**config.mk**
```make
export PLATFORM = asap7
export DESIGN_NAME = load_store_unit
export DESIGN_NICKNAME = d
export VERILOG_FILES = /design/src/rtl/load_store_unit.sv
export SDC_FILE = /design/constraint.sdc
export NUM_CORES = 1
export LEC_CHECK = 0
export BUFFER_PORTS_ARGS = -buffer_cell BUFx2_ASAP7_75t_R
export CAP_MARGIN = 40
export CORE_MARGIN = 3
export CORE_UTILIZATION = 55
export CORNER = WC
export CTS_CLUSTER_SIZE = 10
export DETAILED_ROUTE_END_ITERATION = 8
export PLACE_DENSITY_LB_ADDON = 0.12
export SLEW_MARGIN = 20
export SYNTH_ARGS = -nofsm -noshare
export SYNTH_HDL_FRONTEND = slang
export SYNTH_SLANG_ARGS = --single-unit
export TNS_END_PERCENT = 50
```
**constraint.sdc**
```tcl
# times in ps, capacitances in fF
create_clock -name clk -period 750 [get_ports clk]
set_input_delay 150 -clock clk [delete_from_list [all_inputs] [get_ports clk]]
set_output_delay 150 -clock clk [all_outputs]
set_load 2 [all_outputs]
```
**src/rtl/load_store_unit.sv**
```systemverilog
// load_store_unit: LOAD/STORE/LOADI/STOREI sequencer with MAR/MBR registers,
// a req/ack memory port with timeout abort, and a registered accumulator port.
module load_store_unit #(
  parameter int DATA_W = 16,
  parameter int ADDR_W = 12,
  parameter int TIMEOUT = 255
) (
  input  logic              clk,
  input  logic              rst,
  input  logic              start,
  input  logic [1:0]        op,
  input  logic [ADDR_W-1:0] x,
  input  logic [DATA_W-1:0] ac_in,
  output logic              busy,
  output logic              done,
  output logic              err,
  output logic              ac_we,
  output logic [DATA_W-1:0] ac_out,
  output logic              mem_req,
  output logic              mem_we,
  output logic [ADDR_W-1:0] mem_addr,
  output logic [DATA_W-1:0] mem_wdata,
  input  logic [DATA_W-1:0] mem_rdata,
  input  logic              mem_ack
);
  typedef enum logic [2:0] {IDLE, IND, GAP, ACC, WB} state_t;
  localparam int CW = $clog2(TIMEOUT + 1);
  state_t state;
  logic [1:0] op_r;
  logic [ADDR_W-1:0] mar;
  logic [DATA_W-1:0] mbr;
  logic [CW-1:0] cnt;
  logic expired;
  // The edge that would see the TIMEOUT-th unacknowledged request cycle aborts.
  assign expired = cnt == CW'(TIMEOUT - 1);
  assign busy = state != IDLE;
  assign mem_req = state == IND || state == ACC;
  assign mem_we = state == ACC && op_r[0];
  assign mem_addr = mar;
  assign mem_wdata = mbr;
  always_ff @(posedge clk or posedge rst) begin
    if (rst) begin
      state <= IDLE;
      op_r <= '0;
      mar <= '0;
      mbr <= '0;
      cnt <= '0;
      ac_out <= '0;
      done <= 1'b0;
      err <= 1'b0;
      ac_we <= 1'b0;
    end else begin
      done <= 1'b0;
      err <= 1'b0;
      ac_we <= 1'b0;
      case (state)
        IDLE: if (start) begin
          mar <= x;
          mbr <= ac_in;
          op_r <= op;
          cnt <= '0;
          state <= op[1] ? IND : ACC;
        end
        GAP: begin
          cnt <= '0;
          state <= ACC;
        end
        IND, ACC: if (mem_ack) begin
          // Ack wins over a coincident timeout.
          if (state == IND) mar <= mem_rdata[ADDR_W-1:0];
          if (state == ACC && !op_r[0]) mbr <= mem_rdata;
          done <= state == ACC && op_r[0];
          state <= state == IND ? GAP : (op_r[0] ? IDLE : WB);
        end else if (expired) begin
          done <= 1'b1;
          err <= 1'b1;
          state <= IDLE;
        end else cnt <= cnt + 1'b1;
        WB: begin
          ac_out <= mbr;
          ac_we <= 1'b1;
          done <= 1'b1;
          state <= IDLE;
        end
        default: state <= IDLE;
      endcase
    end
  end
endmodule

```
## Word level (Yosys, flattened, before mapping)

Cells that the tools add are included.

| word-level totals | value |
|---|---|
| logic and storage cells | 61 |
| register bits | 59 |
| bits of input ports | 50 |

| cells by class | value |
|---|---|
| muxes and demuxes | 25 |
| reduce and logical (&&, ||, !) cells | 14 |
| $add $sub $neg | 1 |
| equality and inequality tests | 12 |

Operators by type and width:

| cell | number |
|---|---|
| 16-bit 2-to-1 mux | 3 |
| 12-bit 2-to-1 mux | 3 |
| 16-bit case mux with 2 select lines | 1 |
| 8-bit 2-to-1 mux | 3 |
| 12-bit case mux with 2 select lines | 1 |
| 8-bit case mux with 3 select lines | 1 |
| 3-bit 2-to-1 mux | 5 |
| 2-bit inequality test, second input constant | 6 |
| 4-bit AND reduction | 3 |
| 3-bit case mux with 3 select lines | 1 |
| 8-bit by 1-bit adder with 8-bit output, second input constant | 1 |
| 8-bit == test, second input constant | 1 |
| 3-bit by 2-bit == test with 1-bit output, second input constant | 2 |
| 3-bit nonzero test | 2 |
| 1-bit 2-to-1 mux | 5 |
| 2-bit AND reduction | 2 |
| 3-bit by 1-bit == test with 1-bit output, second input constant | 1 |
| 3-bit == test, second input constant | 1 |
| 3-bit zero test | 1 |
| 3-bit inequality test, second input constant | 1 |
| 1-bit logical AND | 2 |
| 2-bit 2-to-1 mux | 1 |
| 1-bit case mux with 2 select lines | 1 |
| 2-bit nonzero test | 1 |
| other kinds (3) | 3 |

## Longest topological paths before layout

Gate-level depths: netlist of run 1.

| depth | value |
|---|---|
| depth in word-level cells | 5 |
| depth in mapped cells | 7 |

## Worst setup path before layout of run 1

Ideal clock, no wire load.

| timing | value |
|---|---|
| path type | register to output |
| start point | register state[0] |
| end point | output port mem_we |
| arrival time | 281.0 ps |
| slack | 319.0 ps |
| data required time | 600.0 ps |
| stages on the path, launching flop included | 6 |
| path buffers | 1 |
| path through | DFFASRHQNx1 BUFx3 INVx1 NAND2x1 INVx2 AND3x1 |

| on the way | value |
|---|---|
| word-level cells in the longest chain between the ends | 2 |

RTL lines:

| what | line | RTL |
|---|---|---|
| from (decl) | 28 | `state_t state;` |
| from (signal assigned) | 62 | `state <= op[1] ? IND : ACC;` |
| from (signal assigned) | 73 | `state <= state == IND ? GAP : (op_r[0] ? IDLE : WB);` |
| 3-bit by 2-bit == test with 1-bit output | 38 | `assign mem_we = state == ACC && op_r[0];` |
| 1-bit logical AND | 38 |  |
| to (decl) | 20 | `output logic mem_we,` |

No other way between the ends.

## Worst setup path in the final report of run 1

| timing | value |
|---|---|
| start point | register state[2] |
| end point | output port busy |

| on the way | value |
|---|---|
| word-level cells in the longest chain between the ends | 1 |

RTL lines:

| what | line | RTL |
|---|---|---|
| 3-bit nonzero test | 36 | `assign busy = state != IDLE;` |
| to (decl) | 14 | `output logic busy,` |

No other way between the ends.

==> qor.yml, run 1 <==
status: "finished, final reports clean"
overflow: 0
p_leak_uw: 0.526
r2r-start: "state[2]"
core_um2: 86.3
cp.arrival_ps: 460
numCtsBuffers: 9
n_antenna_cell: 0
crit_path_max_fanout: 22
drt-wirelength-per-cell_um: 2.13
worst_hold_slack_ps: 77.8
synth_seq_cells: 59
num_rows: 34
skew_ps: 8.78
grt_max_degree: 38
max_freq_mhz: 1640
yosys.cell_types.count: 32
clock_latency_ps: 92
vias_per_cell: 6.77
grt_pass1_wl_um: 1910
crit_path_start_kind: "register"
power_switching_share_pct: 42.1
routed_wl_um: 1250
clock_sinks: 59
clkSlewWorstSetupHoldPaths_ps: 45
r2r_end: "cnt[5]"
slew_viol_final: 0
vias: 3958
die_h_um: 15.4
p_int_uw: 229
pwr-share-clk_pct: 10.8
areaGrowthSynthToFinish_pct: 23.3
ys_seq_area_share_pct: 45.7
critPathRequiredTime_ps: 600
grt_pass1_vias: 3622
pin_count: 100
root_buffer: "BUFx2"
relSlewSlack_pct: 38.8
ir_drop_v: 0.00248
ys_warn_count: 1
post-dp-hpwl_um: 1010
rsz0062_at_grt: "no"
layout_min_cycle_time_ps: 610
cts_hold_buffers: 0
rr_worst_depth: 5
syn_area_um2: 49.0
drt_iter0_drc: 118
drt_pre_antenna_iters: 4
gp_congestion: 0.547
path_class: "register to output pin"
worst-slew-pin-transition_ps: 196
remaining_drc_errors: 0
final_common_cell: "BUFx2"
tritoncts: "built"
pwr-share-seq_pct: 35.6
syn_area_per_cell_um2: 0.134
dr_wl_m3_um: 542
wirelength_m2_um: 390
final_cell_mix: "BUFx2, INVx1, DFFASRHQNx1, TIEHIx1, OR3x1"
setup_violations: 0
die_w_um: 15.4
cap_violations: 0
powerDensity_nw_per_um2: 6570
start_util_pct: 56.8
r2r_setup_slack_ps: 213
hold_violations: 0
hold_path_class: "input port to async pin"
ant_nets: 0
cts_max_level: 3
grt_util_all_layers_pct: 6.20
nets: 564
drive_gt1_share_pct: 32.5
p_switching_uw: 167
postCtsSetupRepairBufs: 0
route.m4.wl_um: 161
netlist_instances: 366
io_buffer_count: 99
design.die.area_um2: 238
clockBufferDepth: 2
p_comb_share_pct: 53.5
fin_setup_tns_ps: 0
end_kind: "output pin"
period_share_pct: 81.4
cts_resized: 0
[layout make-up]
| class | instances | area, um^2 |
|---|---|---|
| clock buffer | 12 | 1.08 |
| clock inverter | 2 | 0.146 |
| fill | 532 | 25.9 |
| inverter | 79 | 3.51 |
| multi-input combinational | 201 | 21.1 |
| sequential | 59 | 22.4 |
| tap | 68 | 1.98 |
| tie | 59 | 2.58 |
| timing repair buffer | 105 | 7.67 |
[registers in the layout (all words and copies together) (netlist names)]
register	flops
mem_wdata	16
mem_addr	12
op_r	1
err	1
done	1
ac_we	1
cnt	8
state	3
ac_out	16
[layer usage]
layer / GRT usage (%) / vias to the layer above / share of wire, %
M1: - / 1477 / -
M4: 3.01 / 81 / 13
M7: 0 / - / 0
M6: 0 / 0 / 0
M3: 10.9 / 313 / 43
M5: 4.86 / 0 / 12
M2: 12.0 / 2087 / 31
[metrics by stage]
step	utilization (%)	total power [uW]	instance area, um^2	setup slack (ps)	cells
floorplan	-	307	51.5	319	424
global placement	68.6	355	59.2	236	571
finish	70.0	397	60.4	140	585
CTS	70.0	400	60.4	139	585
global route	70.0	415	60.4	113	585
detailed placement	68.6	358	59.2	226	571
[worst max-delay path: stages (launching register included)]
cell	delay, ps
DFFASRHQNx1	133
BUFx2	92
AND3x1	75
INVx1	26
BUFx2	39
[worst max-delay path by stage]
stage | startpoint | end | slack, ps | depth (start not counted)
global route | state[2] | busy | 113 | 4
floorplan | state[0] | mem_we | 319 | 5
finish | state[2] | busy | 140 | 4
CTS | state[2] | busy | 139 | 4
detailed placement | state[2] | cnt[5] | 226 | 5
global placement | state[2] | cnt[5] | 236 | 5
[cell usage after synthesis]
master	n	area share, %
AO21x2	2	0.42
AO221x2	1	0.33
DFFASRHQNx1	59	46
OA21x2	21	4.4
BUFx6f	1	0.30
OR2x2	1	0.18
AND2x2	10	1.8
OR5x1	2	0.48
NAND2x1	6	1.1
INVx2	1	0.12
AND4x1	13	2.7
OA22x2	2	0.60
AO32x1	2	0.48
AO21x1	15	2.7
OA211x2	2	0.48
OR3x1	31	5.5
OAI21x1	25	6.0
AO221x1	1	0.30
INVx1	78	7.0
BUFx3	4	0.71
BUFx2	21	3.1
OR5x2	1	0.27
AND4x2	2	0.48
AOI21x1	25	6.0
AOI22x1	1	0.30
NOR2x1	5	0.89
OR4x1	4	0.83
AO211x2	3	1.4
OR4x2	1	0.24
AND5x1	13	3.1
TIEHIx1	1	0.089
AND3x1	12	2.1
[power groups by stage]
stage	registers (uW)	logic (uW)	clock network, uW
floorplan	137	170	0
global route	144	226	45.6
CTS	142	215	43.1
finish	141	213	43.0
global placement	143	211	0
detailed placement	143	215	0
[kinds of logic (layout without fill, tap and decap cells)]
group / Yosys count / count (layout) / synth area share, %
AOI/OAI and AO/OA: 100 / 100 / 23.3
buffers and inverters: 105 / 198 / 11.2
DFF: 59 / 59 / 45.7
other: 1 / 59 / 0.0893
and+or+nand+nor: 101 / 101 / 19.7
Note: power is estimated with default switching activity, not from simulation.
==> run 2, diff against run 1 <==
CORE_UTILIZATION = 54   (was 55)
clock period = 612 ps   (was 750 ps; I/O delays follow)
==> qor.yml, run 2 (synthesis gave the netlist of run 1 again) <==
setup_violations: 0
vias_per_cell: 6.70
cts_resized: 0
skew_ps: 7.51
cp.arrival_ps: 459
postCtsSetupRepairBufs: 0
max_stage_delay_ps: 141
num_rows: 34
cap_violations: 0
routed_wl_um: 1240
path_class: "register to output pin"
clockBufferDepth: 2
period_share_pct: 95.0
status: "finished, final reports clean"
r2r_end: "mem_addr[5]"
max_freq_mhz: 1720
cts_hold_buffers: 0
numCtsBuffers: 9
design.die.area_um2: 241
clock_latency_ps: 92
areaGrowthSynthToFinish_pct: 24.3
end_kind: "output pin"
die_h_um: 15.5
fill_cells: 462
rsz0062_at_grt: "no"
grt_pass1_wl_um: 1900
final_cell_mix: "BUFx2, INVx1, DFFASRHQNx1, TIEHIx1, OR3x1"
hold_violations: 0
clkSlewWorstSetupHoldPaths_ps: 46
hold_path_depth: 2
fin_setup_tns_ps: 0
die_w_um: 15.5
drt_iter0_drc: 85
hold_path_startpoint: "mem_ack"
drt_pre_antenna_iters: 4
start_util_pct: 56.4
final_common_cell: "BUFx2"
cts_max_level: 3
vias: 3933
cpMaxStageDelayCell: "DFFASRHQNx1"
holdPathEnd: "state[2]"
root_buffer: "BUFx2"
layout_min_cycle_time_ps: 581
gp_congestion: 0.556
r2r_setup_slack_ps: 132
ant_nets: 0
powerDensity_nw_per_um2: 8200
grt_pass1_vias: 3659
drive_gt1_share_pct: 32.8
path_cells: "INVx1 -> NAND2x1 -> INVx2 -> AND3x1 -> BUFx2"
grt_max_degree: 51
clock_sinks: 59
p_leak_uw: 0.537
r2r-start: "state[0]"
crit_path_start_kind: "register"
worst-slew-pin-transition_ps: 237
drt-wirelength-per-cell_um: 2.10
overflow: 0
critPathRequiredTime_ps: 490
p_total_uw: 499
slew_viol_final: 0
nets: 564
grt_util_all_layers_pct: 6.11
n_antenna_cell: 0
post-dp-hpwl_um: 999
remaining_drc_errors: 0
tritoncts: "built"
rr_worst_depth: 4
hold_path_class: "input port to register"
relSlewSlack_pct: 25.9
pin_count: 100
crit_path_max_fanout: 9
ir_drop_v: 0.00267
io_buffer_count: 99
core_um2: 86.8
==> run 2: cell count changes in the layout (fill, tap and decap cells not counted), sizes merged <==
cell  delta
BUF      +2
==> run 2: metal layers <==
metal | up-vias | routed length (um) | part of all wire (%) | GRT usage [%]
M5 | 0 | 145 | 12 | 4.68
M2 | 2089 | 396 | 32 | 11.7
M4 | 71 | 154 | 12 | 3.22
M3 | 294 | 539 | 44 | 10.8
M7 | - | 0 | 0 | 0
M6 | 0 | 0 | 0 | 0
M1 | 1479 | - | - | -
==> run 2: metrics by stage <==
step	cells	util (%)	instance area [um^2]	hold slack [ps]	worst slack, ps
6_report	587	70.2	60.9	59.9	30.9
5_1_grt	587	70.2	60.9	51.1	3.53
4_1_cts	587	70.2	60.9	59.3	30.0
3_5_place_dp	571	68.2	59.2	84.3	140
3_3_place_gp	571	68.2	59.2	84.6	148
2_1_floorplan	424	-	51.5	81.1	198
==> run 2: worst max-delay path, delay by kind of cell, from the launching register on <==
family	cells	cell delay [ps]
flip-flops	1	141
buffers and inverters	3	139
AND/OR/NAND/NOR	2	85
==> run 2: area by class of cell <==
| cell class | count | area (um^2) | share of cell area, % |
|---|---|---|---|
| inverters | 79 | 3.51 | 5.77 |
| clock buffers | 14 | 1.52 | 2.49 |
| flip-flops and latches | 59 | 22.4 | 36.8 |
| clock inverters | 2 | 0.160 | 0.264 |
| tie cells | 59 | 2.58 | 4.24 |
| multi-input cells | 201 | 21.1 | 34.6 |
| repair buffers | 105 | 7.68 | 12.6 |
| well taps | 68 | 1.98 | 3.26 |
==> run 2: power by group <==
| part | switching (uW) | internal [uW] | leakage, uW |
|---|---|---|---|
| clock | 32.0 | 34.2 | 0.0279 |
| sequential | 28.7 | 144 | 0.141 |
| combinational | 145 | 114 | 0.367 |
| total | 205 | 293 | 0.537 |
==> run 2: how the worst max path moves through the flow <==
| stage | depth (start not counted) | to | slack [ps] | startpoint |
|---|---|---|---|---|
| finish | 5 | mem_we | 31 | state[0] |
| floorplan | 4 | cnt[2] | 198 | cnt[5] |
| global route | 5 | mem_we | 4 | state[0] |
| CTS | 5 | mem_we | 30 | state[0] |
| global placement | 5 | mem_we | 148 | state[0] |
| detailed placement | 5 | mem_we | 140 | state[0] |
==> run 3, diff against run 2 <==
==> constraint.sdc (replaced) <==
# times in ps, capacitances in fF
create_clock -name clk -period 612 [get_ports clk]
set_input_delay 122.4 -clock clk [delete_from_list [all_inputs] [get_ports clk]]
set_output_delay 122.4 -clock clk [all_outputs]
set_load 0.5 [all_outputs]
==> qor.yml, run 3 (synthesis gave the netlist of run 1 again) <==
fin_setup_tns_ps: 0
vias: 3877
cts_resized: 0
critPathRequiredTime_ps: 490
setup_violations: 0
pwr-share-seq_pct: 36.6
power_switching_share_pct: 39.0
ant_nets: 0
clock_sinks: 59
numCtsBuffers: 9
drive_gt1_share_pct: 32.8
worst-slew-pin-transition_ps: 233
drt-wirelength-per-cell_um: 2.13
slew_viol_final: 0
tritoncts: "built"
cts_hold_buffers: 0
core_um2: 86.8
clock_latency_ps: 93
hold_violations: 0
period_share_pct: 94.2
overflow: 0
crit_path_max_fanout: 9
drt_iter0_drc: 105
clockBufferDepth: 2
skew_ps: 8.31
cap_violations: 0
die_w_um: 15.5
cpMaxStageDelayCell: "DFFASRHQNx1"
nets: 564
final_common_cell: "BUFx2"
hold_path_class: "input port to register"
max_freq_mhz: 1740
use_m2_pct: 12.1
crit_path_start_kind: "register"
clkSlewWorstSetupHoldPaths_ps: 48
rsz0062_at_grt: "no"
root_buffer: "BUFx2"
design.die.area_um2: 241
final_core_util_pct: 70.0
pwr-share-clk_pct: 13.1
p_comb_share_pct: 50.4
layout_min_cycle_time_ps: 576
powerDensity_nw_per_um2: 7780
worst_hold_slack_ps: 59.1
routed_wl_um: 1250
areaGrowthSynthToFinish_pct: 24.0
grt_pass1_vias: 3606
die_h_um: 15.5
num_rows: 34
crit_family: "flip-flops"
grt_util_all_layers_pct: 6.26
final_cell_mix: "BUFx2, INVx1, DFFASRHQNx1, TIEHIx1, OR3x1"
pin_count: 100
max_stage_delay_ps: 137
status: "finished, final reports clean"
postCtsSetupRepairBufs: 0
busiest_layer: "M2"
cp.arrival_ps: 454
start_util_pct: 56.4
cts_max_level: 3
seq_area_um2: 22.4
multi_input_area_um2: 21.1
gp_congestion: 0.559
fill_cells: 511
path_class: "register to output pin"
setup_slack_ps: 35.8
n_antenna_cell: 0
ir_drop_v: 0.00231
grt_pass1_wl_um: 1950
p_int_uw: 287
io_buffer_count: 99
p_leak_uw: 0.533
p_switching_uw: 184
drt_pre_antenna_iters: 4
post-dp-hpwl_um: 1010
use_m4_pct: 3.09
remaining_drc_errors: 0
vias_per_cell: 6.60
path_cells: "INVx1 -> NAND2x1 -> INVx2 -> AND3x1 -> BUFx2"
end_kind: "output pin"
relSlewSlack_pct: 27.1
dp_slack_ps: 143
use_m3_pct: 11.1
grt_max_degree: 52
worst-path-buf-inv: 3
==> run 3: cell count changes in the layout (fill, tap and decap cells not counted) <==
cell and change:
INVx4 -1, BUFx10 -1, INVx3 +2
==> run 3: through the flow <==
stage | area [um^2] | power (uW) | instances
final | 60.7 | 472 | 587
after global routing | 60.7 | 497 | 587
after CTS | 60.7 | 477 | 587
after detailed placement | 59.2 | 416 | 571
after global placement | 59.2 | 412 | 571
after floorplan | 51.5 | 354 | 424
==> run 3: power by group through the flow <==
stage | sequential [uW] | combinational [uW] | clock (uW)
6_report | 173 | 238 | 61.9
5_1_grt | 175 | 256 | 65.9
4_1_cts | 173 | 241 | 62.7
3_5_place_dp | 175 | 241 | 0
3_3_place_gp | 175 | 237 | 0
2_1_floorplan | 168 | 186 | 0
==> run 3: metal layers <==
metal  share of wire (%)  vias up  wire (um)
M1                     -     1479          -
M2                    33     2029        412
M3                    43      288        543
M4                    12       81        153
M5                    11        0        143
M6                     0        0          0
M7                     0        -          0
==> run 3: final timing paths <==
path / from / end / slack [ps] / depth (start not counted)
min in group asynchronous: rst / ac_out[13] / 73 / 2
worst max register to register: state[0] / mem_addr[2] / 130 / 4
worst min register to register: mem_wdata[6] / mem_wdata[6] / 83 / 1
worst min-delay path: mem_ack / state[2] / 59 / 2
worst max-delay path: state[0] / mem_we / 36 / 5
max in group asynchronous: rst / err / 376 / 3
==> run 3: cell type report <==
class | count | area share, %
multi-input combinational | 201 | 34.7
clock inverter | 3 | 0.360
inverter | 79 | 5.79
timing repair buffer | 105 | 12.7
clock buffer | 13 | 2.16
tap | 68 | 3.27
tie | 59 | 4.25
sequential | 59 | 36.8
